[src/rtl/ripple_pkg.sv]
// Shared definitions for the ripple_cls8 subtractor: datapath widths and
// the sequencing FSM state encoding.
package ripple_pkg;

  localparam int DATA_W  = 8;
  localparam int GROUP_W = 4;

  typedef enum logic [1:0] {
    IDLE = 2'd0,
    LO   = 2'd1,
    HI   = 2'd2,
    DONE = 2'd3
  } state_t;

endpackage

[src/rtl/ripple_cls8_cla4.sv]
// cla4: 4-bit carry-lookahead adder built from per-bit generate/propagate
// terms. All carries are formed directly from c_in, so there is no ripple
// inside the group.
module cla4
  import ripple_pkg::*;
(
  input  logic [GROUP_W-1:0] a,
  input  logic [GROUP_W-1:0] b,
  input  logic               c_in,
  output logic [GROUP_W-1:0] sum,
  output logic               c_out
);

  logic [GROUP_W-1:0] g;
  logic [GROUP_W-1:0] p;
  logic [GROUP_W:0]   c;

  // Expanded lookahead equations for every carry, then sum = p ^ carry-in
  always_comb begin
    g    = a & b;
    p    = a ^ b;
    c[0] = c_in;
    c[1] = g[0] | (p[0] & c_in);
    c[2] = g[1] | (p[1] & g[0]) | (p[1] & p[0] & c_in);
    c[3] = g[2] | (p[2] & g[1]) | (p[2] & p[1] & g[0])
         | (p[2] & p[1] & p[0] & c_in);
    c[4] = g[3] | (p[3] & g[2]) | (p[3] & p[2] & g[1])
         | (p[3] & p[2] & p[1] & g[0]) | (p[3] & p[2] & p[1] & p[0] & c_in);
    sum   = p ^ c[GROUP_W-1:0];
    c_out = c[GROUP_W];
  end

endmodule

[src/rtl/ripple_cls8.sv]
// ripple_cls8: 8-bit subtractor computing A - B - b_in as A + ~B + ~b_in.
// A single cla4 group is reused: the low nibble is added in LO, the high
// nibble (with the registered inter-group carry) in HI, and the result is
// published in DONE. The requester holds en until it has consumed the result.
// Optional feature macro: RIPPLE_CLS8_OVF_EN adds the registered signed
// overflow output ovf.
module ripple_cls8
  import ripple_pkg::*;
(
  input  logic              clk,
  input  logic              reset,
  input  logic              en,
  input  logic [DATA_W-1:0] A,
  input  logic [DATA_W-1:0] B,
  input  logic              b_in,
  output logic [DATA_W-1:0] Output,
  output logic              b_out,
  output logic              ready
`ifdef RIPPLE_CLS8_OVF_EN
  ,
  output logic              ovf
`endif
);

  state_t state_q, state_d;

  logic [DATA_W-1:0]  a_q, a_d;
  logic [DATA_W-1:0]  b_q, b_d;
  logic               bin_q, bin_d;
  logic [GROUP_W-1:0] lo_sum_q, lo_sum_d;
  logic               carry_q, carry_d;
  logic [DATA_W-1:0]  out_q, out_d;
  logic               bout_q, bout_d;

  logic [GROUP_W-1:0] cla_a;
  logic [GROUP_W-1:0] cla_b;
  logic               cla_cin;
  logic [GROUP_W-1:0] cla_sum;
  logic               cla_cout;

`ifdef RIPPLE_CLS8_OVF_EN
  logic ovf_q, ovf_d;
  logic [DATA_W-1:0] diff_full;
`endif

  // State register; reset parks the sequencer in IDLE immediately
  always_ff @(posedge clk or posedge reset) begin
    if (reset) state_q <= IDLE;
    else       state_q <= state_d;
  end

  // Next-state logic: dropping en aborts from any busy state back to IDLE
  always_comb begin
    state_d = state_q;
    case (state_q)
      IDLE:    state_d = en ? LO   : IDLE;
      LO:      state_d = en ? HI   : IDLE;
      HI:      state_d = en ? DONE : IDLE;
      DONE:    state_d = en ? DONE : IDLE;
      default: state_d = IDLE;
    endcase
  end

  // FSM outputs: the result is valid exactly while parked in DONE
  always_comb begin
    ready = (state_q == DONE);
  end

  // Operand steering for the shared adder: high nibble with the saved carry
  // in HI, otherwise the low nibble with the inverted borrow as carry-in
  always_comb begin
    if (state_q == HI) begin
      cla_a   = a_q[DATA_W-1:GROUP_W];
      cla_b   = ~b_q[DATA_W-1:GROUP_W];
      cla_cin = carry_q;
    end else begin
      cla_a   = a_q[GROUP_W-1:0];
      cla_b   = ~b_q[GROUP_W-1:0];
      cla_cin = ~bin_q;
    end
  end

  cla4 u_cla4 (
    .a     (cla_a),
    .b     (cla_b),
    .c_in  (cla_cin),
    .sum   (cla_sum),
    .c_out (cla_cout)
  );

`ifdef RIPPLE_CLS8_OVF_EN
  // Full difference as it will appear on Output, used for the sign check
  always_comb begin
    diff_full = {cla_sum, lo_sum_q};
  end
`endif

  // Datapath next values: capture in IDLE, low half in LO, publish in HI;
  // everything else holds so an abort leaves the last result visible
  always_comb begin
    a_d      = a_q;
    b_d      = b_q;
    bin_d    = bin_q;
    lo_sum_d = lo_sum_q;
    carry_d  = carry_q;
    out_d    = out_q;
    bout_d   = bout_q;
`ifdef RIPPLE_CLS8_OVF_EN
    ovf_d    = ovf_q;
`endif
    if (en) begin
      case (state_q)
        IDLE: begin
          a_d   = A;
          b_d   = B;
          bin_d = b_in;
        end
        LO: begin
          lo_sum_d = cla_sum;
          carry_d  = cla_cout;
        end
        HI: begin
          out_d  = {cla_sum, lo_sum_q};
          bout_d = ~cla_cout;
`ifdef RIPPLE_CLS8_OVF_EN
          ovf_d  = (a_q[DATA_W-1] != b_q[DATA_W-1]) &&
                   (diff_full[DATA_W-1] != a_q[DATA_W-1]);
`endif
        end
        default: ;
      endcase
    end
  end

  // Datapath registers; reset clears operands and the published result
  always_ff @(posedge clk or posedge reset) begin
    if (reset) begin
      a_q      <= '0;
      b_q      <= '0;
      bin_q    <= 1'b0;
      lo_sum_q <= '0;
      carry_q  <= 1'b0;
      out_q    <= '0;
      bout_q   <= 1'b0;
`ifdef RIPPLE_CLS8_OVF_EN
      ovf_q    <= 1'b0;
`endif
    end else begin
      a_q      <= a_d;
      b_q      <= b_d;
      bin_q    <= bin_d;
      lo_sum_q <= lo_sum_d;
      carry_q  <= carry_d;
      out_q    <= out_d;
      bout_q   <= bout_d;
`ifdef RIPPLE_CLS8_OVF_EN
      ovf_q    <= ovf_d;
`endif
    end
  end

  // Drive the registered results onto the ports
  always_comb begin
    Output = out_q;
    b_out  = bout_q;
`ifdef RIPPLE_CLS8_OVF_EN
    ovf    = ovf_q;
`endif
  end

endmodule

[config.mk]
export PLATFORM = ihp-sg13g2
export DESIGN_NAME = ripple_cls8
export DESIGN_NICKNAME = d
export VERILOG_FILES = /design/src/rtl/ripple_pkg.sv /design/src/rtl/ripple_cls8_cla4.sv /design/src/rtl/ripple_cls8.sv
export SDC_FILE = /design/constraint.sdc
export NUM_CORES = 1
export LEC_CHECK = 0
export BUFFER_PORTS_ARGS = -buffer_cell sg13g2_buf_2
export CAP_MARGIN = 5
export CORE_MARGIN = 25
export CORE_UTILIZATION = 46
export DETAILED_ROUTE_END_ITERATION = 8
export GPL_TIMING_DRIVEN = 1
export PLACE_DENSITY = 0.69
export SLEW_MARGIN = 40
export SYNTH_ARGS = -nofsm -noshare
export SYNTH_HDL_FRONTEND = slang
export SYNTH_SLANG_ARGS = --single-unit
[constraint.sdc]
create_clock -name clk -period 1.9 [get_ports clk]
set_input_delay 0.19 -clock clk [delete_from_list [all_inputs] [get_ports clk]]
set_output_delay 0.19 -clock clk [all_outputs]
set_load 0.01 [all_outputs]
======== Word level (Yosys, flattened, before mapping) ========
Index checks and enable logic that the tools add are counted.
word-level totals
  flip-flop bits (word level) ............. 33
  input port bits ......................... 20
  word-level logic and storage cells ...... 56
  output and inout bits ................... 10
operators by class
  equal/unequal tests ..................... 3
  reduce and logical (&&, ||, !) cells .... 5
  bitwise logic cells ..................... 33
  muxes and demuxes ....................... 7
operator list
  cell                                                                    count
  1-bit bitwise AND                                                       16
  1-bit OR                                                                10
  4-bit 2-to-1 mux                                                        2
  4-bit inverter                                                          2
  4-bit XOR                                                               2
  2-bit case mux with 3 select lines                                      1
  2-bit AND reduction                                                     3
  4-bit bitwise AND                                                       1
  2-bit equality test (second input constant)                             2
  2-bit 2-to-1 mux                                                        2
  2-bit by 1-bit equality test with 1-bit output (second input constant)  1
  2-bit zero test                                                         1
  1-bit 2-to-1 mux                                                        2
  1-bit inverter                                                          2
  2-bit OR reduction                                                      1

======== Logic depth before layout (Yosys ltp) ========
Gate-level depths: netlist of run 1.
  word-level depth ........................ 9
  mapped depth ............................ 6
  depth with buffers taken out ............ 6

======== By module ========
A second synthesis of run 1 with hierarchy kept.
second synthesis, totals
  cells, all modules ...................... 117
  area, all modules ....................... 2747.0 um^2
by module, submodules not included
  module       seq. area each (um^2)  times used  area each (um^2)  cells each
  ripple_cls8  1616.6                 1           2507.5            95
  cla4         0.0                    1           239.5             22

======== Worst setup path after synthesis of run 1 ========
OpenSTA, ideal clock, no wires.
  path kind ............................... register to register
  from .................................... register state_q[0]
  to ...................................... register lo_sum_q[3]
  clock period less this slack ............ 1.132 ns
  required time ........................... 1.769 ns
  arrival time ............................ 1.001 ns
  stages on the path, launching flop included .. 7
  path buffers ............................ 0
  slack ................................... 0.768 ns
  library setup time ...................... 0.131 ns
  cell sequence ........................... dfrbpq_1 -> nand2b_2 -> mux2_1 -> a221oi_1 -> a221oi_1 -> xnor2_1 -> o21ai_1
on the way
  cells in the longest elaborated chain, start to end .. 8
  elaborated cells on any way between the ends .. 17
  classes of those cells .................. eq/ne (2); mux (3); bitwise (11); reduce/logical (1)
ends and longest elaborated chain
  what                                                   line                                            text
  start, declared                                        ripple_cls8.sv:25                               state_t state_q, state_d;
  start signal, assigned                                 ripple_cls8.sv:49                               else state_q <= state_d;
  2-bit equality test                                    ripple_cls8.sv:72                               if (state_q == HI) begin
  4-bit 2-to-1 mux                                       ripple_cls8.sv:72
  4-bit XOR / 4-bit bitwise AND (equally long branches)  ripple_cls8_cla4.sv:21, ripple_cls8_cla4.sv:20
  1-bit bitwise AND, on equally long branches            ripple_cls8_cla4.sv:25, ripple_cls8_cla4.sv:26
  1-bit OR (tied with other cells)                       ripple_cls8_cla4.sv:25                          c[3] = g[2] | (p[2] & g[1]) | (p[2] & p[1] & g[0])
  1-bit OR / 1-bit bitwise AND (equally long branches)   ripple_cls8_cla4.sv:25, ripple_cls8_cla4.sv:26
  1-bit OR                                               ripple_cls8_cla4.sv:26                          | (p[2] & p[1] & p[0] & c_in);
  4-bit XOR                                              ripple_cls8_cla4.sv:29                          sum = p ^ c[GROUP_W-1:0];
  end signal, assigned                                   ripple_cls8.sv:152                              lo_sum_q <= lo_sum_d;
  end, declared                                          ripple_cls8.sv:30                               logic [GROUP_W-1:0] lo_sum_q, lo_sum_d;
Parallel ways exist; a longest one is shown, timed or not.
A chain may end at the register's enable or synchronous reset.

======== Worst setup path in the final report of run 1 ========
  from .................................... register state_q[1]
  to ...................................... register out_q[7], in the netlist Output[7]
on the way
  cells in the longest elaborated chain, start to end .. 8
  elaborated cells on any way between the ends .. 16
  classes of those cells .................. eq/ne (1); mux (3); bitwise (11); reduce/logical (1)
ends and longest elaborated chain
  what                                                   line                                            text
  2-bit equality test *                                  ripple_cls8.sv:72, ripple_cls8.sv:112
  4-bit 2-to-1 mux                                       ripple_cls8.sv:72
  4-bit XOR / 4-bit bitwise AND (equally long branches)  ripple_cls8_cla4.sv:21, ripple_cls8_cla4.sv:20
  1-bit bitwise AND, on equally long branches            ripple_cls8_cla4.sv:25, ripple_cls8_cla4.sv:26
  1-bit OR (tied with other cells)                       ripple_cls8_cla4.sv:25
  1-bit OR / 1-bit bitwise AND (equally long branches)   ripple_cls8_cla4.sv:25, ripple_cls8_cla4.sv:26
  1-bit OR                                               ripple_cls8_cla4.sv:26
  4-bit XOR                                              ripple_cls8_cla4.sv:29
  end signal, assigned                                   ripple_cls8.sv:154                              out_q <= out_d;
  end, declared                                          ripple_cls8.sv:32                               logic [DATA_W-1:0] out_q, out_d;
Mark *: on every way between the ends. The rest lies on a longest branch, timed or not.

==> flow_summary.ini, run 1 <==
[critical_path]
cpMaxStageDelayCell = dfrbpq_1
worstReg2RegEnd = Output[7]
cpPeakStageDelay_ps = 230
cp.required_ps = 1990
cp-end-kind = flop
reg2reg_slack_ps = 600
crit_path_frequent_cell = a221oi_1
setup.worst_path.class = flop to flop
critPathArrivalTime_ps = 1390
r2r-start = state_q[1]
critPathMaxFanout = 7
rr_worst_depth = 6
worstPathCellList = nor2b_2 -> nor2_1 -> a221oi_1 -> a221oi_1 -> xnor2_1 -> o21ai_1
cp-start-kind = flop

[timing]
slew_violations = 0
fin_crit_share_pct = 68.67
fin_crit_ps = 1305
worstMarginPinSlew_ps = 228.0
fin_hold_ws_ps = 154.1
report.final.hold_viol_count = 0
drv_fanout = 0
max_slew_margin_pct = 90.91
timing.final.ws_setup_ps = 595.2
final.setup_skew_ps = 3.314
finalSetupViolCount = 0
grt_setup_unrepaired = false
max_freq_ghz = 0.7664
fin_tns_setup_ps = 0

[synth]
postSynthNetCount = 151
synthesis.area_mm2 = 0.002778
synth_top_cells_by_count = dfrbpq_1 (33), mux2_1 (23), nand2_1 (13), o21ai_1 (13), nor2b_1 (11)
synth_sequential_area_ratio_pct = 58.20
yosysTopAreaCellShare_pct = 58.20
synth_warnings = 1
postSynthCellCount = 131
yosys_register_bits = 33
distinct_cell_type_count_of_the_synthesized_netlist = 21
postSynthAreaPerCell_um2 = 21.20
netlist_top_cells_area = dfrbpq_1 (58%), mux2_1 (15%), o21ai_1 (4.2%), nor2b_1 (3.6%), nand2_1 (3.4%)
post-synth-top-count-cell = dfrbpq_1
synth_largest_area_cell = dfrbpq_1
ys.flop_type = dfrbpq_1

[routing]
drt-pass1-iter-count = 4
final_antenna_net_count = 0
vias = 1053
wl_per_cell_um = 25.45
totalWireLength_mm = 4.606
drtIter0Drc = 68
drc = 0
vias_per_cell = 5.818

[worst_hold_path]
min-delay-start = en
min_path_cells = 2
hold_path.class = input port to flop
whs_endpoint = state_q[0]

[floorplanning]
die-area_mm2 = 0.01631
nWellTaps = 0
std_cell_rows = 20
die_height_um = 127.7
core_region_area_mm2 = 0.005806
initial_core_util_pct = 47.84
die_x_um = 127.7
top_level_ports = 30

[pwr]
power_leakage_nw = 178.9
internal-power_mw = 1.664
comb_power_share_pct = 21.9
p_sw_share_pct = 21.75
power.ir.vdd_worst_uv = 5884
power.clock.fraction_pct = 16.5
power.net_switching_mw = 0.4625
p_per_area_mw_per_mm2 = 654.9
power.share.sequential_pct = 61.7

[grt]
gr-max-usage-layer = Metal2
antenna_violations_before_repair = 0
grt_pass1_wl_mm = 7.099
metal2_grt_util_pct = 11.29
grt_max_degree = 9
groute.layer.metal4.usage_pct = 0
globalRouteTotalUtil_pct = 4.221
grtUsagemetal3_pct = 6.204
first_global_vias = 1118
globalRoute.totalOverflow = 0

[cells_and_area]
finish.net_count = 196
area_growth_syn_to_layout_pct = 16.92
antenna_cells = 0
layout-drive-gt1-share_pct = 23.76

[clock_network]
cts_max_level = 3
clock_sinks = 33
post_cts_resized = 0
cts_max_path_buffers = 2
cts.reportedPaths.clkPinSlew_ps = 40
cts_tree = done
cts_hold_buf = 0
postCtsSetupBuffers = 0
clockRootBuffer = buf_4
cts_inserted_buffers = 9
insertion_delay_ps = 220

[placed_design]
portBuffers = 29
routabilityCongestion = 0.4910
dp_hpwl_mm = 3.640
detailedPlace.worstSlack_ps = 642.6

[run_status]
outcome = completed

[run]
max-cap-violations = 0
## critical path, delay by kind of cell (launching register included)
kind	cells	cell delay [ps]
xor gates and xnor gates	1	130
and+or+nand+nor	2	290
AOI/OAI and AO/OA	3	510
DFF	1	230
## layout by cell type (no fill, tap or decap), drive strengths merged
master	instances
buf	46
dfrbpq	33
mux2	25
nand2	13
o21ai	13
nor2b	12
inv	10
xnor2	6
xor2	5
nand2b	4
nor2	3
or2	2
a22oi	2
a221oi	2
and2	2
nand3	1
a21oi	1
or3	1
## metrics by stage
step | power [mW] | util, % | std cells | area (um^2)
detailed placement | 1.795 | 53.03 | 165 | 3079
floorplan | 1.629 | - | 131 | 2778
CTS | 2.152 | 55.94 | 181 | 3248
global route | 2.244 | 55.94 | 181 | 3248
global placement | 1.776 | 53.03 | 165 | 3079
finish | 2.127 | 55.94 | 181 | 3248
## sequential cells by signal, indices dropped and copies added (netlist names)
signal	flops
Output	8
a_q	8
b_q	8
bin_q	1
carry_q	1
b_out	1
lo_sum_q	4
state_q	2
## power groups by stage
stage | logic, mW | clock network (mW) | registers (mW)
final | 0.465 | 0.350 | 1.31
after global routing | 0.518 | 0.392 | 1.33
after CTS | 0.475 | 0.361 | 1.32
after detailed placement | 0.470 | 0 | 1.32
after global placement | 0.461 | 0 | 1.32
after floorplan | 0.312 | 0 | 1.32
## routing by layer
layer / up-vias / wire, um
Metal5: - / 0
Metal1: 570 / -
Metal3: 16 / 1950
Metal2: 467 / 2578
Metal4: 0 / 78
## how the worst max path moves through the flow
stage	from	slack [ps]	to	depth (start not counted)
floorplan	state_q[0]	770	lo_sum_q[3]	6
global placement	state_q[0]	720	Output[7]	6
detailed placement	state_q[1]	640	Output[7]	6
CTS	state_q[1]	630	Output[7]	6
global route	state_q[1]	500	Output[7]	6
finish	state_q[1]	600	Output[7]	6
## kinds of logic (layout without fill, tap and decap cells)
| logic type | count (synthesis) | after routing | synth area share [%] |
|---|---|---|---|
| AO/OA/AOI/OAI | 18 | 18 | 6.398 |
| multiplexers | 25 | 25 | 16.46 |
| flip-flops | 33 | 33 | 58.20 |
| AND/OR/NAND/NOR | 38 | 38 | 11.82 |
| buffers and inverters | 6 | 56 | 1.372 |
| XOR/XNOR | 11 | 11 | 5.748 |
## area by class of cell
| type | instances | area [um^2] |
|---|---|---|
| Timing Repair Buffer | 37 | 323.0 |
| Clock buffer | 9 | 130.6 |
| Sequential cell | 33 | 1617 |
| Multi-Input combinational cell | 92 | 1123 |
| Fill cell | 318 | 2558 |
| Clock inverter | 7 | 38.10 |
| Inverter | 3 | 16.33 |
No activity file was read; power rests on OpenSTA's default activity.
==> run 2: changes to the inputs <==
--- a/config.mk
+++ b/config.mk
@@ -11,7 +11,7 @@
 export CORE_UTILIZATION = 46
 export DETAILED_ROUTE_END_ITERATION = 8
 export GPL_TIMING_DRIVEN = 1
-export PLACE_DENSITY = 0.69
+export PLACE_DENSITY = 0.72
 export SLEW_MARGIN = 40
 export SYNTH_ARGS = -nofsm -noshare
 export SYNTH_HDL_FRONTEND = slang
==> constraint.sdc (replaced) <==
create_clock -name clk -period 1.1 [get_ports clk]
set_input_delay 0.11 -clock clk [delete_from_list [all_inputs] [get_ports clk]]
set_output_delay 0.11 -clock clk [all_outputs]
set_load 0.01 [all_outputs]
==> flow_summary.ini, run 2 (synthesis gave the netlist of run 1 again) <==
[critical_path]
cp-end-kind = flop
cpPeakStageDelay_ps = 220
setup.worst_path.class = flop to flop
critical_path.n_buffers_inverters = 3
critPathMaxFanout = 4
critPathArrivalTime_ps = 1300
cp.required_ps = 1190
worstPathCellList = buf_2 -> nor2b_2 -> buf_1 -> a221oi_1 -> a221oi_1 -> buf_2 -> xnor2_1 -> o21ai_1
cpMaxStageDelayCell = a221oi_1
timing.critical_path.max_delay_family = compound AO/OA/AOI/OAI gates
cp-start-kind = flop
reg2reg_slack_ps = -110

[timing]
worstMarginPinSlew_ps = 237.2
max_freq_ghz = 0.8290
fin_crit_share_pct = 109.7
timing.final.ws_setup_ps = -106.2
report.final.hold_viol_count = 0
grt_setup_unrepaired = true
fin_crit_ps = 1206
drv_fanout = 0
slew_violations = 0
finalSetupViolCount = 6
max_slew_margin_pct = 90.54
final.setup_skew_ps = 4.261

[grt]
antenna_violations_before_repair = 0
grt_max_degree = 9
grt_pass1_wl_mm = 7.819
first_global_vias = 1175
globalRoute.totalOverflow = 0
globalRouteTotalUtil_pct = 4.550

[floorplanning]
die_height_um = 127.7
top_level_ports = 30
std_cell_rows = 20
nWellTaps = 0
initial_core_util_pct = 47.84
core_region_area_mm2 = 0.005806
die_x_um = 127.7
die-area_mm2 = 0.01631

[placed_design]
detailedPlace.worstSlack_ps = -56.24
routabilityCongestion = 0.5024
dp_hpwl_mm = 3.889
portBuffers = 29

[pwr]
power_leakage_nw = 170.8
p_per_area_mw_per_mm2 = 1101
power.ir.vdd_worst_uv = 7240

[clock_network]
cts_tree = done
cts_inserted_buffers = 9
cts_hold_buf = 0
cts.reportedPaths.clkPinSlew_ps = 40
cts_max_path_buffers = 2
clockRootBuffer = buf_4
cts_max_level = 3
insertion_delay_ps = 220
clock_sinks = 33

[cells_and_area]
post-route-util_pct = 58.78
antenna_cells = 0
fillerInstances = 313
layout-drive-gt1-share_pct = 26.40
multiInputGateArea_mm2 = 0.001130
ff_latch_area_mm2 = 0.001622
mostFrequentLayoutCell = buf_2
layout_common_cells = buf_2 (32), dfrbpq_1 (30), mux2_1 (23), buf_1 (19)
area_growth_syn_to_layout_pct = 22.86
finish.net_count = 212

[routing]
vias = 1127
wl_per_cell_um = 25.04
drc = 0
vias_per_cell = 5.721
totalWireLength_mm = 4.933
drtIter0Drc = 48
drt-pass1-iter-count = 4
final_antenna_net_count = 0

[run]
max-cap-violations = 0

[run_status]
violations = setup timing
outcome = finished, violations left

[worst_hold_path]
hold_path.class = input port to flop
==> run 2: path summary, 6_finish.rpt <==
| check | from | endpoint | depth (start not counted) |
|---|---|---|---|
| worst min register to register | Output[7] | Output[7] | 2 |
| worst min-delay path | en | state_q[1] | 2 |
| worst max register to register | state_q[0] | lo_sum_q[3] | 8 |
| min in group asynchronous | reset | b_q[0] | 2 |
| worst max-delay path | state_q[0] | lo_sum_q[3] | 8 |
| max in group asynchronous | reset | a_q[5] | 3 |
==> run 2: cell type report <==
type                       count  share of cell area, %
clock buffer                   9                  3.828
clock inverter                 7                  1.116
inverter                       3                 0.4785
multi-input combinational     92                  33.12
sequential                    33                  47.53
timing repair buffer          53                  13.93
==> run 2: layer usage <==
| metal | wire length [um] | GRT usage, % | vias up |
|---|---|---|---|
| Metal4 | 45 | 0 | 0 |
| Metal1 | - | - | 602 |
| Metal5 | 0 | 0 | - |
| Metal2 | 2795 | 12.05 | 509 |
| Metal3 | 2092 | 6.782 | 16 |
==> run 2: through the flow <==
stage / hold WS, ps / area, um^2 / TNS, ps / cells / power, mW
after floorplan: 200.1 / 2780 / 0 / 131 / 2.814
after global placement: 271.7 / 3195 / 0 / 176 / 3.098
after detailed placement: 275.5 / 3195 / -199.1 / 176 / 3.148
after CTS: 69.02 / 3398 / -37.49 / 195 / 3.788
after global routing: 57.73 / 3413 / -785.6 / 197 / 3.977
final: 76.31 / 3413 / -423.9 / 197 / 3.759
==> run 2: power by group <==
group	total (mW)	switching [mW]	internal [mW]
clock	0.603	0.285	0.318
combinational	0.883	0.388	0.495
sequential	2.27	0.155	2.12
==> run 2: timing repair <==
action | CTS | global route
gates cloned | 0 | 0
pin swaps | 5 | 3
setup buffers | 3 | 2
endpoints found under the setup margin | 6 | 6
resized for setup | 4 | 0
==> run 3: changes to the inputs <==
--- a/config.mk
+++ b/config.mk
@@ -6,12 +6,14 @@
 export NUM_CORES = 1
 export LEC_CHECK = 0
 export BUFFER_PORTS_ARGS = -buffer_cell sg13g2_buf_2
-export CAP_MARGIN = 5
+export CAP_MARGIN = 20
+export CELL_PAD_IN_SITES_DETAIL_PLACEMENT = 2
+export CELL_PAD_IN_SITES_GLOBAL_PLACEMENT = 2
 export CORE_MARGIN = 25
-export CORE_UTILIZATION = 46
+export CORE_UTILIZATION = 35
 export DETAILED_ROUTE_END_ITERATION = 8
 export GPL_TIMING_DRIVEN = 1
-export PLACE_DENSITY = 0.72
+export PLACE_DENSITY_LB_ADDON = 0.1
 export SLEW_MARGIN = 40
 export SYNTH_ARGS = -nofsm -noshare
 export SYNTH_HDL_FRONTEND = slang
==> flow_summary.ini, run 3 (synthesis gave the netlist of run 1 again) <==
[critical_path]
cp-start-kind = flop
cp.required_ps = 1200
setup.worst_path.class = flop to flop
critPathArrivalTime_ps = 1280
critPathMaxFanout = 3
cp-end-kind = flop

[floorplanning]
top_level_ports = 30
die-area_mm2 = 0.01935
core_region_area_mm2 = 0.007679
die_x_um = 139.1
die_height_um = 139.1
nWellTaps = 0
initial_core_util_pct = 36.18
std_cell_rows = 23

[clock_network]
insertion_delay_ps = 230
clock_sinks = 33
cts_max_level = 3
cts_hold_buf = 0
cts_inserted_buffers = 9
cts_max_path_buffers = 2
cts.reportedPaths.clkPinSlew_ps = 40
cts_tree = done
clockRootBuffer = buf_4

[timing]
fin_crit_ps = 1174
worstMarginPinSlew_ps = 230.9
fin_hold_ws_ps = 66.41
final.setup_skew_ps = 3.765
fin_tns_setup_ps = -192.4
max_slew_margin_pct = 90.79
grt_setup_unrepaired = true
fin_crit_share_pct = 106.7
report.final.hold_viol_count = 0
max_freq_ghz = 0.8520
timing.final.ws_setup_ps = -73.74
drv_fanout = 0
slew_violations = 0
finalSetupViolCount = 6

[run_status]
violations = setup timing
outcome = finished, violations left

[worst_hold_path]
hold_path.class = input port to flop

[cells_and_area]
area_growth_syn_to_layout_pct = 25.15
fin_area_mm2 = 0.003476
layout_common_cells = buf_1 (32), buf_2 (30), dfrbpq_1 (29), mux2_1 (23)
layout-drive-gt1-share_pct = 25.00
fillerInstances = 497
antenna_cells = 0
layout.cells.non_filler = 208
mostFrequentLayoutCell = buf_1
finish.net_count = 223
post-route-util_pct = 45.27

[placed_design]
routabilityCongestion = 0.4905
detailedPlace.worstSlack_ps = -91.34
portBuffers = 29
dp_cells = 183
cell_area_after_placement_mm2 = 0.003224
dp_hpwl_mm = 4.273

[pwr]
fin_total_pwr_mw = 3.819
power_leakage_nw = 278.1
power.ir.vdd_worst_uv = 7487
p_per_area_mw_per_mm2 = 1099

[grt]
first_global_vias = 1312
antenna_violations_before_repair = 0
grt_pass1_wl_mm = 8.848
globalRouteTotalUtil_pct = 4.250
grt_max_degree = 9
globalRoute.totalOverflow = 0

[routing]
totalWireLength_mm = 5.438
drc = 0
drt-pass1-iter-count = 4
vias_per_cell = 5.500
wl_per_cell_um = 26.14
vias = 1144
drtIter0Drc = 43
final_antenna_net_count = 0

[run]
max-cap-violations = 0
==> run 3: cell types whose count changed in the layout (fill, tap and decap cells not counted), sizes merged <==
cell,change
buf,+11
==> run 3: routing by layer <==
metal | wire length, um | GRT usage (%)
Metal3 | 2257 | 6.318
Metal2 | 3131 | 11.24
Metal5 | 0 | 0
Metal4 | 50 | 0
==> run 3: worst paths after layout <==
path / startpoint / to / slack [ps] / cells past startpoint
max in group asynchronous: reset / a_q[1] / 570 / 3
max reg2reg: state_q[1] / lo_sum_q[3] / -70 / 8
min: en / state_q[1] / 70 / 2
min in group asynchronous: reset / a_q[5] / 220 / 2
min reg2reg: Output[4] / Output[4] / 290 / 2
max: state_q[1] / lo_sum_q[3] / -70 / 8
==> run 3: worst max-delay path, stage by stage (launching register included) <==
cell      delay [ps]
dfrbpq_1         210
nor2b_2          140
buf_2            100
buf_1             90
nand2_1           60
a221oi_1         180
buf_1            120
xnor2_1           70
o21ai_1           80
==> run 3: area by class of cell <==
class,instances,area [um^2],share of cell area [%]
repair buffers,64,533.4,15.34
inverters,3,16.33,0.4697
clock inverters,7,38.10,1.096
clock buffers,9,130.6,3.758
flip-flops and latches,33,1624,46.71
multi-input cells,92,1134,32.62
==> run 3: what timing repair did <==
action / in CTS / in global routing
resized for setup: 2 / 4
endpoints found under the setup margin: 6 / 6
setup buffers: 6 / 3
pin swaps: 6 / 6
==> run 3: power breakdown <==
part           switching, mW  internal (mW)
combinational          0.410          0.519
clock                  0.305          0.318
sequential             0.147           2.12
